===== src/rtl/ysyx_22040237_ifu_pkg.sv =====
// Shared types and constants for the instruction fetch unit.
package ysyx_22040237_ifu_pkg;

  typedef enum logic [1:0] {
    S_REQ  = 2'd0,
    S_WAIT = 2'd1,
    S_HOLD = 2'd2
  } ifu_state_t;

  localparam logic [31:0] NOP              = 32'h0000_0013;
  localparam logic [63:0] DEFAULT_RESET_PC = 64'h0000_0000_8000_0000;

endpackage


===== src/rtl/ysyx_22040237_pc_reg.sv =====
// Architectural PC: reset load, sequential +4, redirect load with low bits
// cleared, and a one-cycle pulse flagging misaligned redirect targets.
module ysyx_22040237_pc_reg #(
  parameter int                 ADDR_W   = 64,
  parameter logic [ADDR_W-1:0]  RESET_PC = '0
) (
  input  logic              clk,
  input  logic              rst,
  input  logic              inc,
  input  logic              redirect_valid,
  input  logic [ADDR_W-1:0] redirect_pc,
  output logic [ADDR_W-1:0] pc,
  output logic              misalign
);

  always_ff @(posedge clk or posedge rst) begin
    if (rst) begin
      pc       <= RESET_PC;
      misalign <= 1'b0;
    end else begin
      misalign <= redirect_valid && (redirect_pc[1:0] != 2'b00);
      // redirect wins over sequential advance
      if (redirect_valid)
        pc <= {redirect_pc[ADDR_W-1:2], 2'b00};
      else if (inc)
        pc <= pc + ADDR_W'(4);
    end
  end

endmodule


===== src/rtl/ysyx_22040237_ifu.sv =====
// Instruction fetch unit: one outstanding imem fetch, one-entry buffer to IDU.
// Define YSYX_22040237_IFU_PERF_CNT_EN to add fetch/flush counters.
module ysyx_22040237_ifu
  import ysyx_22040237_ifu_pkg::*;
#(
  parameter int                ADDR_W   = 64,
  parameter int                INST_W   = 32,
  parameter logic [ADDR_W-1:0] RESET_PC = ADDR_W'(DEFAULT_RESET_PC)
) (
  input  logic              clk,
  input  logic              rst,
  output logic              imem_req_valid_o,
  input  logic              imem_req_ready_i,
  output logic [ADDR_W-1:0] imem_req_addr_o,
  input  logic              imem_resp_valid_i,
  input  logic [INST_W-1:0] imem_resp_data_i,
  input  logic              redirect_valid_i,
  input  logic [ADDR_W-1:0] redirect_pc_i,
  output logic              inst_valid_o,
  input  logic              inst_ready_i,
  output logic [INST_W-1:0] inst_o,
  output logic [ADDR_W-1:0] pc_o,
  output logic              misalign_o
`ifdef YSYX_22040237_IFU_PERF_CNT_EN
  ,
  output logic [63:0]       fetch_cnt_o,
  output logic [63:0]       flush_cnt_o
`endif
);

  ifu_state_t        state, state_n;
  logic              kill, kill_n;
  logic              capture, flush;
  logic [ADDR_W-1:0] pc;

  ysyx_22040237_pc_reg #(
    .ADDR_W   (ADDR_W),
    .RESET_PC (RESET_PC)
  ) u_pc_reg (
    .clk            (clk),
    .rst            (rst),
    .inc            (state == S_HOLD && inst_ready_i),
    .redirect_valid (redirect_valid_i),
    .redirect_pc    (redirect_pc_i),
    .pc             (pc),
    .misalign       (misalign_o)
  );

  always_ff @(posedge clk or posedge rst) begin
    if (rst) begin
      state <= S_REQ;
      kill  <= 1'b0;
    end else begin
      state <= state_n;
      kill  <= kill_n;
    end
  end

  always_comb begin
    state_n = state;
    kill_n  = kill;
    capture = 1'b0;
    flush   = 1'b0;
    case (state)
      S_REQ: begin
        // a redirect racing the acceptance poisons the fetch just issued
        if (imem_req_ready_i) begin
          state_n = S_WAIT;
          kill_n  = redirect_valid_i;
        end
      end
      S_WAIT: begin
        if (imem_resp_valid_i) begin
          kill_n  = 1'b0;
          flush   = kill || redirect_valid_i;
          capture = !flush;
          state_n = flush ? S_REQ : S_HOLD;
        end else if (redirect_valid_i) begin
          kill_n = 1'b1;
        end
      end
      S_HOLD: begin
        flush = redirect_valid_i;
        if (redirect_valid_i || inst_ready_i) state_n = S_REQ;
      end
      default: state_n = S_REQ;
    endcase
  end

  always_ff @(posedge clk or posedge rst) begin
    if (rst) begin
      inst_o <= INST_W'(NOP);
      pc_o   <= '0;
    end else if (capture) begin
      inst_o <= imem_resp_data_i;
      pc_o   <= pc;
    end
  end

  assign imem_req_valid_o = (state == S_REQ);
  assign imem_req_addr_o  = pc;
  assign inst_valid_o     = (state == S_HOLD);

`ifdef YSYX_22040237_IFU_PERF_CNT_EN
  always_ff @(posedge clk or posedge rst) begin
    if (rst) begin
      fetch_cnt_o <= '0;
      flush_cnt_o <= '0;
    end else begin
      if (inst_valid_o && inst_ready_i && !(&fetch_cnt_o))
        fetch_cnt_o <= fetch_cnt_o + 64'd1;
      if (flush && !(&flush_cnt_o))
        flush_cnt_o <= flush_cnt_o + 64'd1;
    end
  end
`endif

  // only one fetch may be outstanding; a response is legal only while waiting
  a_resp_in_wait: assert property (@(posedge clk) disable iff (rst)
    imem_resp_valid_i |-> state == S_WAIT);

endmodule


===== config.mk =====
export PLATFORM = ihp-sg13g2
export DESIGN_NAME = ysyx_22040237_ifu
export DESIGN_NICKNAME = d
export VERILOG_FILES = /design/src/rtl/ysyx_22040237_ifu_pkg.sv /design/src/rtl/ysyx_22040237_pc_reg.sv /design/src/rtl/ysyx_22040237_ifu.sv
export SDC_FILE = /design/constraint.sdc
export NUM_CORES = 1
export LEC_CHECK = 0
export ABC_AREA = 1
export BUFFER_PORTS_ARGS = -buffer_cell sg13g2_buf_2
export CAP_MARGIN = 20
export CORE_MARGIN = 20
export CORE_UTILIZATION = 40
export CTS_CLUSTER_DIAMETER = 50
export DETAILED_ROUTE_END_ITERATION = 10
export PLACE_DENSITY_LB_ADDON = 0.3
export SLEW_MARGIN = 40
export SYNTH_ARGS = -nofsm -noshare
export SYNTH_HDL_FRONTEND = slang
export SYNTH_SLANG_ARGS = --single-unit

===== constraint.sdc =====
create_clock -name clk -period 4 [get_ports clk]
set_input_delay 0 -clock clk [delete_from_list [all_inputs] [get_ports clk]]
set_output_delay 0 -clock clk [all_outputs]
set_load 0.01 [all_outputs]

==> results of run 1 <==
## state kept, by name, indices dropped and copies added (netlist names)
name,flops
u_pc_reg.misalign,1
pc_o,62
inst_o,32
u_pc_reg.pc,62
state,2
kill,1
## synth_stat cells (2+ instances only)
master | instances | area share, %
dfrbpq_1 | 160 | 56
o21ai_1 | 157 | 10
nand2_1 | 129 | 6.7
inv_1 | 93 | 3.6
buf_1 | 48 | 2.5
a21oi_1 | 40 | 2.6
nor2_1 | 38 | 2.0
mux2_1 | 33 | 4.3
xnor2_1 | 29 | 3.0
a21o_1 | 25 | 2.3
a22oi_1 | 19 | 1.5
nor3_1 | 18 | 1.2
nand3_1 | 15 | 0.97
nand2b_1 | 7 | 0.45
nand4_1 | 6 | 0.47
nor3_2 | 6 | 0.70
nand2_2 | 4 | 0.31
nor4_1 | 3 | 0.23
a221oi_1 | 2 | 0.21
and3_1 | 2 | 0.18
## worst reg2reg max path, delay by kind of cell (launching register included)
kind            cells  stage delay, ns
compound gates      3            0.23
buf+inv             2            0.51
flops               1            0.21
simple gates       10            2.10
## layer usage
layer	up-vias	global-route usage, %
Metal2	3406	23.19
Metal1	3859	-
Metal4	4	0.1028
Metal3	148	15.65
Metal5	-	0
## final cells by class
class | instances | area [um^2] | area share, %
flip-flops and latches | 160 | 7838 | 39.49
multi-input cells | 537 | 5251 | 26.46
repair buffers | 453 | 4712 | 23.74
clock buffers | 49 | 1504 | 7.578
inverters | 94 | 513.5 | 2.587
tie cells | 4 | 29.03 | 0.1463
## cells by family (layout without fill, tap and decap cells)
kind of cell / count (synthesis) / count (layout) / synth area share [%]
xor gates and xnor gates: 30 / 30 / 3.115
and+or+nand+nor: 231 / 231 / 13.42
other: 1 / 4 / 0.05191
AOI/OAI and AO/OA: 243 / 243 / 16.74
DFF: 160 / 160 / 56.06
muxes: 33 / 33 / 4.283
buffers and inverters: 144 / 596 / 6.333
## where the power goes
group	switching [mW]	internal, mW	total [mW]
Clock	0.529	1.18	1.71
Combinational	0.652	0.604	1.26
Sequential	0.204	2.91	3.11
Total	1.39	4.70	6.08
## worst min path at each step
stage / end / slack (ns) / startpoint / cells after the start
3_5_place_dp: inst_o[0]$_DFFE_PP1P_ / 0.14 / imem_resp_data_i[0] / 2
6_report: u_pc_reg.pc[6]$_DFFE_PP0P_ / 0.04 / redirect_valid_i / 4
2_1_floorplan: inst_o[0]$_DFFE_PP1P_ / 0.08 / imem_resp_data_i[0] / 1
4_1_cts: u_pc_reg.pc[6]$_DFFE_PP0P_ / 0.008 / redirect_valid_i / 4
5_1_grt: u_pc_reg.pc[2]$_DFFE_PP0P_ / 0.03 / redirect_valid_i / 4
3_3_place_gp: inst_o[0]$_DFFE_PP1P_ / 0.14 / imem_resp_data_i[0] / 2
## cells in the final DEF, fill, tap and decap left out, types with 2 or more instances in the layout
cell	synthesis	layout
buf_2	1	260
dfrbpq_1	160	160
o21ai_1	157	157
nand2_1	129	129
dlygate4sd3_1	0	105
inv_1	93	93
buf_1	48	88
a21oi_1	40	40
nor2_1	38	38
mux2_1	33	33
buf_8	0	33
xnor2_1	29	29
a21o_1	25	25
a22oi_1	19	19
nor3_1	18	18
buf_16	0	16
nand3_1	15	15
nand2b_1	7	7
nor3_2	6	6
nand4_1	6	6
nand2_2	4	4
tielo	1	4
nor4_1	3	3
and3_1	2	2
a221oi_1	2	2
## what timing repair did
| item | in CTS | in global routing |
|---|---|---|
| endpoints found under the setup margin | 0 | 0 |
| hold buffers | 105 | 0 |
| hold endpoints to repair | 101 | 0 |
==> impl_metrics.tcl, run 1 <==
set metrics [dict create \
    status "complete, but fails checks" \
    violations "fanout limit" \
    start_util_pct 41.27 \
    grt_util_all_layers_pct 9.531 \
    setup_viol 0 \
    n_antenna_cell 0 \
    numPortBuffers 260 \
    ys.flop_type "dfrbpq_1" \
    clockBufferDepth 3 \
    crit_buf_inv 2 \
    synthDistinctLibCells 28 \
    grt_max_degree 17 \
    synth_cells 842 \
    die_w_um 227.0 \
    dr.pass1.iters 4 \
    fmax_ghz 0.3132 \
    antenna_found_initial 0 \
    hold_class "in -> reg" \
    viasPerCell 5.719 \
    grt_pass1_vias 7789 \
    cp_max_fo 7 \
    finalWorstSetupSlack_ns 0.8074 \
    clock-sinks 160 \
    worstReg2RegStart "u_pc_reg.pc[3]$_DFFE_PP0P_" \
    period_needed_ns 3.193 \
    tap_cells 0 \
    cts_made_buffers 49 \
    drc 0 \
    fp.dieArea_um2 51510 \
    fin_nets 1401 \
    htreeDepth 5 \
    critPathLaunchType "flop" \
    power_density_nw_per_um2 306.4 \
    grt_overflow_total 0 \
    dpl.cell_count 1143 \
    synthToLayoutAreaGrowth_pct 41.95 \
    coreArea_um2 33880 \
    cpPeakStageDelay_ns 0.40 \
    ant_nets 0 \
    required_ns 4.23 \
    tritoncts "done" \
    critical_path_class "reg -> reg" \
    place_hpwl_um 28830 \
    period_share_pct 79.81 \
    rsz0062_at_grt "no" \
    placed_area_um2 16630 \
    dr_wl_metal4_um 891 \
    total_power_mw 6.082 \
    fillers 1815 \
    synth-seq-cells 160 \
    syn_avg_cell_area_um2 16.61 \
    instances_no_fill 1297 \
    drv_fanout 1 \
    dp_slack_ns 1.084 \
    clkTransAtPathRegs_ns 0.03 \
    crit_end "u_pc_reg.pc[40]$_DFFE_PP0P_" \
    post-route-util_pct 58.59 \
    finClkSkew_ns 0.006962 \
    root_buffer "buf_8" \
    clk_latency_ns 0.37 \
    rows 48 \
    tightest_slew_ns 0.4216 \
    wl_per_cell_um 28.99 \
    cts_setup_buffers 0 \
    die_y_um 227.0 \
    rrSetupSlack_ns 0.81 \
    cts_resized 0 \
    num_io_pins 265 \
    holdWs_ns 0.03904 \
    slew_viol_final 0 \
    path_cells "nand2_2, nor3_2, nand4_1, nor3_2, nand4_1, nor3_2, inv_1, nor2_1, nand4_1, nor2_1, nand2_1, a22oi_1, o21ai_1, dlygate4sd3_1, o21ai_1" \
    p_leak_nw 1030 \
    cp.arrival_ns 3.42 \
    yosys_warnings 1 \
    drive_gt1_share_pct 24.75 \
    cp-end-kind "flop" \
    synth_area_um2 13980 \
    hold_viol 0 \
    gp_congestion 0.5797 \
    route.vias.total 7417 \
    top_layer "Metal5" \
    crit_cells 15 \
    wl_metal3_um 17580 \
    metal2_length_um 19090 \
    vdd_drop_max_mv 11.82 \
    crit_start "u_pc_reg.pc[3]$_DFFE_PP0P_" \
    first_iter_violations 339 \
    finalSetupTns_ns 0 \
    r2r_cells 15 \
    r2r-end "u_pc_reg.pc[40]$_DFFE_PP0P_" \
    path_delay_family "simple AND/OR/NAND/NOR gates" \
    fin_area_um2 19850 \
    yosysSeqAreaShare_pct 56.06 \
    grt_pass1_wl_um 55990 \
    cp_slowest_cell "dlygate4sd3_1" \
    relSlewSlack_pct 83.19 \
    drt_wl_total_um 37600 \
    drv_cap 0 \
]
No activity file was read; power rests on OpenSTA's default activity.
==> inputs of run 2 (changes only) <==
clock period = 2.8 ns   (was 4 ns; I/O delays follow)
==> run 2 against run 1 <==
Compared with the run above:
- the flow still finishes with violations (fanout limit)
- die area unchanged
- first-iteration DRC count down 6.2%
- sequential cell count stayed put
- hold slack gained 0.034 ns
- clock power is 44% higher
- setup slack worse by 0.48 ns
- routed wire length grew 2.1%
- utilization up 0.31 points
- register-to-register slack worse by 0.48 ns
- maximum frequency is 29% higher
- combinational power grew 44%
- cell area up 0.52%
==> impl_metrics.tcl, run 2 (synthesis gave the netlist of run 1 again) <==
set metrics [dict create \
    status "complete, but fails checks" \
    violations "fanout limit" \
    power_density_nw_per_um2 437.1 \
    cts_made_buffers 49 \
    drt_wl_total_um 38380 \
    grt_pass1_vias 7895 \
    p_leak_nw 1027 \
    rows 48 \
    coreArea_um2 33880 \
    drive_gt1_share_pct 24.87 \
    clockBufferDepth 3 \
    cp_max_fo 6 \
    setup_viol 0 \
    antenna_found_initial 0 \
    final_common_cell "buf_2" \
    period_needed_ns 2.471 \
    drv_fanout 1 \
    fin_nets 1411 \
    ant_nets 0 \
    total_power_mw 8.721 \
    clk_latency_ns 0.38 \
    num_io_pins 265 \
    grt_util_all_layers_pct 9.711 \
    slew_viol_final 0 \
    rsz0062_at_grt "no" \
    dr.pass1.iters 4 \
    hold_class "in -> async" \
    die_y_um 227.0 \
    wl_per_cell_um 29.37 \
    worstReg2RegStart "u_pc_reg.pc[3]$_DFFE_PP0P_" \
    vdd_drop_max_mv 8.825 \
    start_util_pct 41.27 \
    htreeDepth 5 \
    grt_pass1_wl_um 57020 \
    fmax_ghz 0.4046 \
    clkTransAtPathRegs_ns 0.03 \
    cp.arrival_ns 2.72 \
    grt_overflow_total 0 \
    finalSetupTns_ns 0 \
    critical_path_class "reg -> reg" \
    fp.dieArea_um2 51510 \
    reg_top3 "pc_o (62), u_pc_reg.pc (62), inst_o (32)" \
    route.vias.total 7496 \
    placed_area_um2 16670 \
    first_iter_violations 318 \
    period_share_pct 88.26 \
    post-route-util_pct 58.89 \
    root_buffer "buf_8" \
    tritoncts "done" \
    cpPeakStageDelay_ns 0.24 \
    most-common-layout-cells "262 x buf_2, 160 x dfrbpq_1, 157 x o21ai_1" \
    fin_area_um2 19950 \
    die_w_um 227.0 \
    n_antenna_cell 0 \
    finClkSkew_ns 0.02430 \
    drv_cap 0 \
    clock-sinks 160 \
    synthToLayoutAreaGrowth_pct 42.69 \
    fillers 1813 \
    crit_start "u_pc_reg.pc[3]$_DFFE_PP0P_" \
    cpMostUsedCell "nor3_2" \
    cp_slowest_cell "nand4_1" \
    gp_congestion 0.5827 \
    path_cells "nand2_2, nor3_2, nand4_1, buf_4, nor3_2, nand4_1, buf_1, nor3_2, nand4_1, buf_2, nor3_2, nand4_1, nor3_2, nand3_1, nand3_1, nand2_1, nand2_2" \
    critPathLaunchType "flop" \
    viasPerCell 5.735 \
    grt_max_degree 17 \
    drc 0 \
    hold_viol 0 \
    place_hpwl_um 28690 \
    required_ns 3.05 \
    cp-end-kind "flop" \
    tightest_slew_ns 0.5073 \
    numPortBuffers 260 \
    relSlewSlack_pct 79.77 \
    tap_cells 0 \
]
run 2: stage by stage:
stage	worst slack [ns]	std cells	hold WS, ns
after floorplan	0.7271	845	0.08146
after global placement	0.1072	1148	0.1426
after detailed placement	0.03180	1148	0.1425
after CTS	0.02317	1304	0.05377
after global routing	0.01350	1307	0.07621
final	0.3287	1307	0.07311
run 2: cell type report:
class	count	area (um^2)	share of cell area [%]
Clock buffer	49	1504	7.539
Inverter	94	515.3	2.583
Multi-Input combinational cell	537	5251	26.32
Tie cell	4	29.03	0.1455
Sequential cell	160	7838	39.29
Timing Repair Buffer	463	4814	24.13
run 2: routing by layer:
metal | routed length [um] | global-route usage (%) | up-vias | part of all wire, %
Metal1 | - | - | 3868 | -
Metal5 | 0 | 0 | - | 0
Metal2 | 19550 | 23.62 | 3481 | 51
Metal4 | 943 | 0.1284 | 0 | 2.5
Metal3 | 17890 | 15.94 | 147 | 47
run 2: worst max-delay path: cells and delay by family (launching register included):
family | cells | cell delay, ns
simple gates | 14 | 1.75
flops | 1 | 0.20
buf+inv | 3 | 0.39
run 2: what timing repair did:
| action | in CTS | in global routing |
|---|---|---|
| resized for setup | 0 | 0 |
| setup buffers | 0 | 3 |
| hold endpoints to repair | 98 | 0 |
| endpoints found under the setup margin | 0 | 11 |
| hold buffers | 107 | 0 |
run 2: report_power, final:
| group | internal [mW] | switching [mW] | total [mW] |
|---|---|---|---|
| clock | 1.69 | 0.769 | 2.46 |
| combinational | 0.869 | 0.940 | 1.81 |
| sequential | 4.15 | 0.298 | 4.45 |
run 2: worst paths after layout:
kind                                                to  slack (ns)  cells after the start
max reg2reg                u_pc_reg.pc[62]$_DFFE_PP0P_        0.33                     17
min                             inst_o[29]$_DFFE_PP0P_        0.07                      3
max                        u_pc_reg.pc[62]$_DFFE_PP0P_        0.33                     17
min in group clk           u_pc_reg.pc[40]$_DFFE_PP0P_        0.07                      4
max in group asynchronous       inst_o[23]$_DFFE_PP0P_        1.96                      6
min reg2reg                       pc_o[52]$_DFFE_PP0P_        0.28                      2
==> inputs of run 3 (changes only) <==
REMOVE_ABC_BUFFERS = 1   (was unset)
==> run 3 against run 2 <==
Compared with the run above:
- clock power about the same
- global-route usage about the same
- utilization down 0.17 points
- critical path depth up 1
- die area unchanged
- setup slack worse by 0.0049 ns
- first-iteration DRC count up 5.0%
- non-clock buffer count down 5
- the flow still finishes with violations (fanout limit)
- combinational power about the same
==> impl_metrics.tcl, run 3 (synthesis gave the netlist of run 1 again) <==
set metrics [dict create \
    power_density_nw_per_um2 438.3 \
    total_power_mw 8.719 \
    critPathLaunchType "flop" \
    clkTransAtPathRegs_ns 0.03 \
    wl_metal3_um 17470 \
    reg_top3 "pc_o (62), u_pc_reg.pc (62), inst_o (32)" \
    grt_max_degree 17 \
    metal2_length_um 19760 \
    vdd_drop_max_mv 6.116 \
    fmax_ghz 0.4038 \
    post-route-util_pct 58.72 \
    p_sw_mw 2.011 \
    clk_latency_ns 0.38 \
    cp.arrival_ns 2.72 \
    cts_resized 0 \
    htreeDepth 5 \
    root_buffer "buf_8" \
    clockBufferDepth 3 \
    tap_cells 0 \
    hold_viol 0 \
    period_needed_ns 2.476 \
    route.vias.total 7507 \
    finClkSkew_ns 0.01907 \
    cp_max_fo 6 \
    drc 0 \
    hold_class "in -> reg" \
    relSlewSlack_pct 83.64 \
    rows 48 \
    drv_cap 0 \
    seqPwrFrac_pct 51.0 \
    grt_pass1_wl_um 56710 \
    p_int_mw 6.707 \
    final_common_cell "buf_2" \
    swShare_pct 23.06 \
    required_ns 3.05 \
    finalSetupTns_ns 0 \
    hold_depth 4 \
    drive_gt1_share_pct 25.04 \
    die_w_um 227.0 \
    violations "fanout limit" \
    fin_nets 1406 \
    clock-sinks 160 \
    rrSetupSlack_ns 0.32 \
    dr_wl_metal4_um 1004 \
    period_share_pct 88.44 \
    slew_viol_final 0 \
    ant_nets 0 \
    p_leak_nw 1043 \
    critical_path_class "reg -> reg" \
    n_antenna_cell 0 \
    grt_util_all_layers_pct 9.681 \
    placed_area_um2 16680 \
    start_util_pct 41.27 \
    die_y_um 227.0 \
    grt_pass1_vias 7836 \
    cts_made_buffers 49 \
    viasPerCell 5.766 \
    place_hpwl_um 28980 \
    rsz0062_at_grt "no" \
    tightest_slew_ns 0.4102 \
    dpl.cell_count 1148 \
    r2r_cells 18 \
    fin_area_um2 19890 \
    grt_overflow_total 0 \
    tritoncts "done" \
    status "complete, but fails checks" \
    numPortBuffers 260 \
    fp.dieArea_um2 51510 \
    synthToLayoutAreaGrowth_pct 42.28 \
    cp-end-kind "flop" \
    most-common-layout-cells "260 x buf_2, 160 x dfrbpq_1, 157 x o21ai_1" \
    comb_power_share_pct 20.8 \
    instances_no_fill 1302 \
    gp_congestion 0.5774 \
    num_io_pins 265 \
    setup_viol 0 \
    dr.pass1.iters 4 \
    antenna_found_initial 0 \
    drt_wl_total_um 38230 \
    first_iter_violations 334 \
    coreArea_um2 33880 \
    wl_per_cell_um 29.36 \
    drv_fanout 1 \
    pwr-share-clk_pct 28.3 \
]
## run 3: cell count changes in the layout (fill, tap and decap cells not counted), sizes merged
cell / before / now
dlygate4sd3: 107 / 102
## run 3: stage by stage
stage | hold WS [ns] | setup WS, ns
6_report | 0.03511 | 0.3238
5_1_grt | 0.009921 | 0.07643
4_1_cts | 0.001630 | 0.05126
3_5_place_dp | 0.1474 | 0.08839
3_3_place_gp | 0.1474 | 0.2086
2_1_floorplan | 0.08146 | -1.495
## run 3: power groups by stage
stage / Clock, mW / Sequential, mW / Combinational [mW]
detailed placement: 0 / 4.46 / 1.71
CTS: 2.48 / 4.44 / 1.82
global placement: 0 / 4.44 / 1.70
floorplan: 0 / 4.60 / 0.707
finish: 2.47 / 4.44 / 1.81
global route: 2.60 / 4.50 / 1.99
## run 3: path summary, 6_finish.rpt
kind	startpoint	end
max	u_pc_reg.pc[3]$_DFFE_PP0P_	u_pc_reg.pc[62]$_DFFE_PP0P_
min	redirect_valid_i	u_pc_reg.pc[5]$_DFFE_PP0P_
max reg2reg	u_pc_reg.pc[3]$_DFFE_PP0P_	u_pc_reg.pc[62]$_DFFE_PP0P_
min reg2reg	pc_o[18]$_DFFE_PP0P_	pc_o[18]$_DFFE_PP0P_
max in group asynchronous	rst	pc_o[23]$_DFFE_PP0P_
min in group asynchronous	rst	u_pc_reg.pc[50]$_DFFE_PP0P_
## run 3: layout make-up
cell class                      count  area (um^2)
Clock buffer                       49         1504
Fill cell                        1732        13990
Inverter                           94        513.5
Sequential cell                   160         7838
Multi-Input combinational cell    537         5251
Tie cell                            4        29.03
Timing Repair Buffer              458         4757
## run 3: metal layers
layer | track usage (%) | share of wire (%) | up-vias
Metal5 | 0 | 0 | -
Metal4 | 0.3254 | 2.6 | 0
Metal3 | 15.59 | 46 | 128
Metal2 | 23.73 | 52 | 3523
Metal1 | - | - | 3856
## run 3: worst max-delay path: stages, from the launching register on
cell and delay (ns):
dfrbpq_1 0.21, nand2_2 0.08, nor3_2 0.10, nand4_1 0.13
buf_4 0.11, nor3_2 0.10, nand4_1 0.15, buf_4 0.12
nor3_2 0.21, nand4_1 0.16, buf_4 0.12, nor3_2 0.16
nand4_1 0.26, nor3_2 0.17, nand2_2 0.07, nand2_2 0.03
nand3_1 0.07, nand2_1 0.06, nand2_2 0.04
## run 3: what timing repair did
action | CTS | global route
setup buffers | 0 | 3
endpoints found under the hold margin | 100 | 0
endpoints found under the setup margin | 0 | 12
hold buffers | 102 | 0
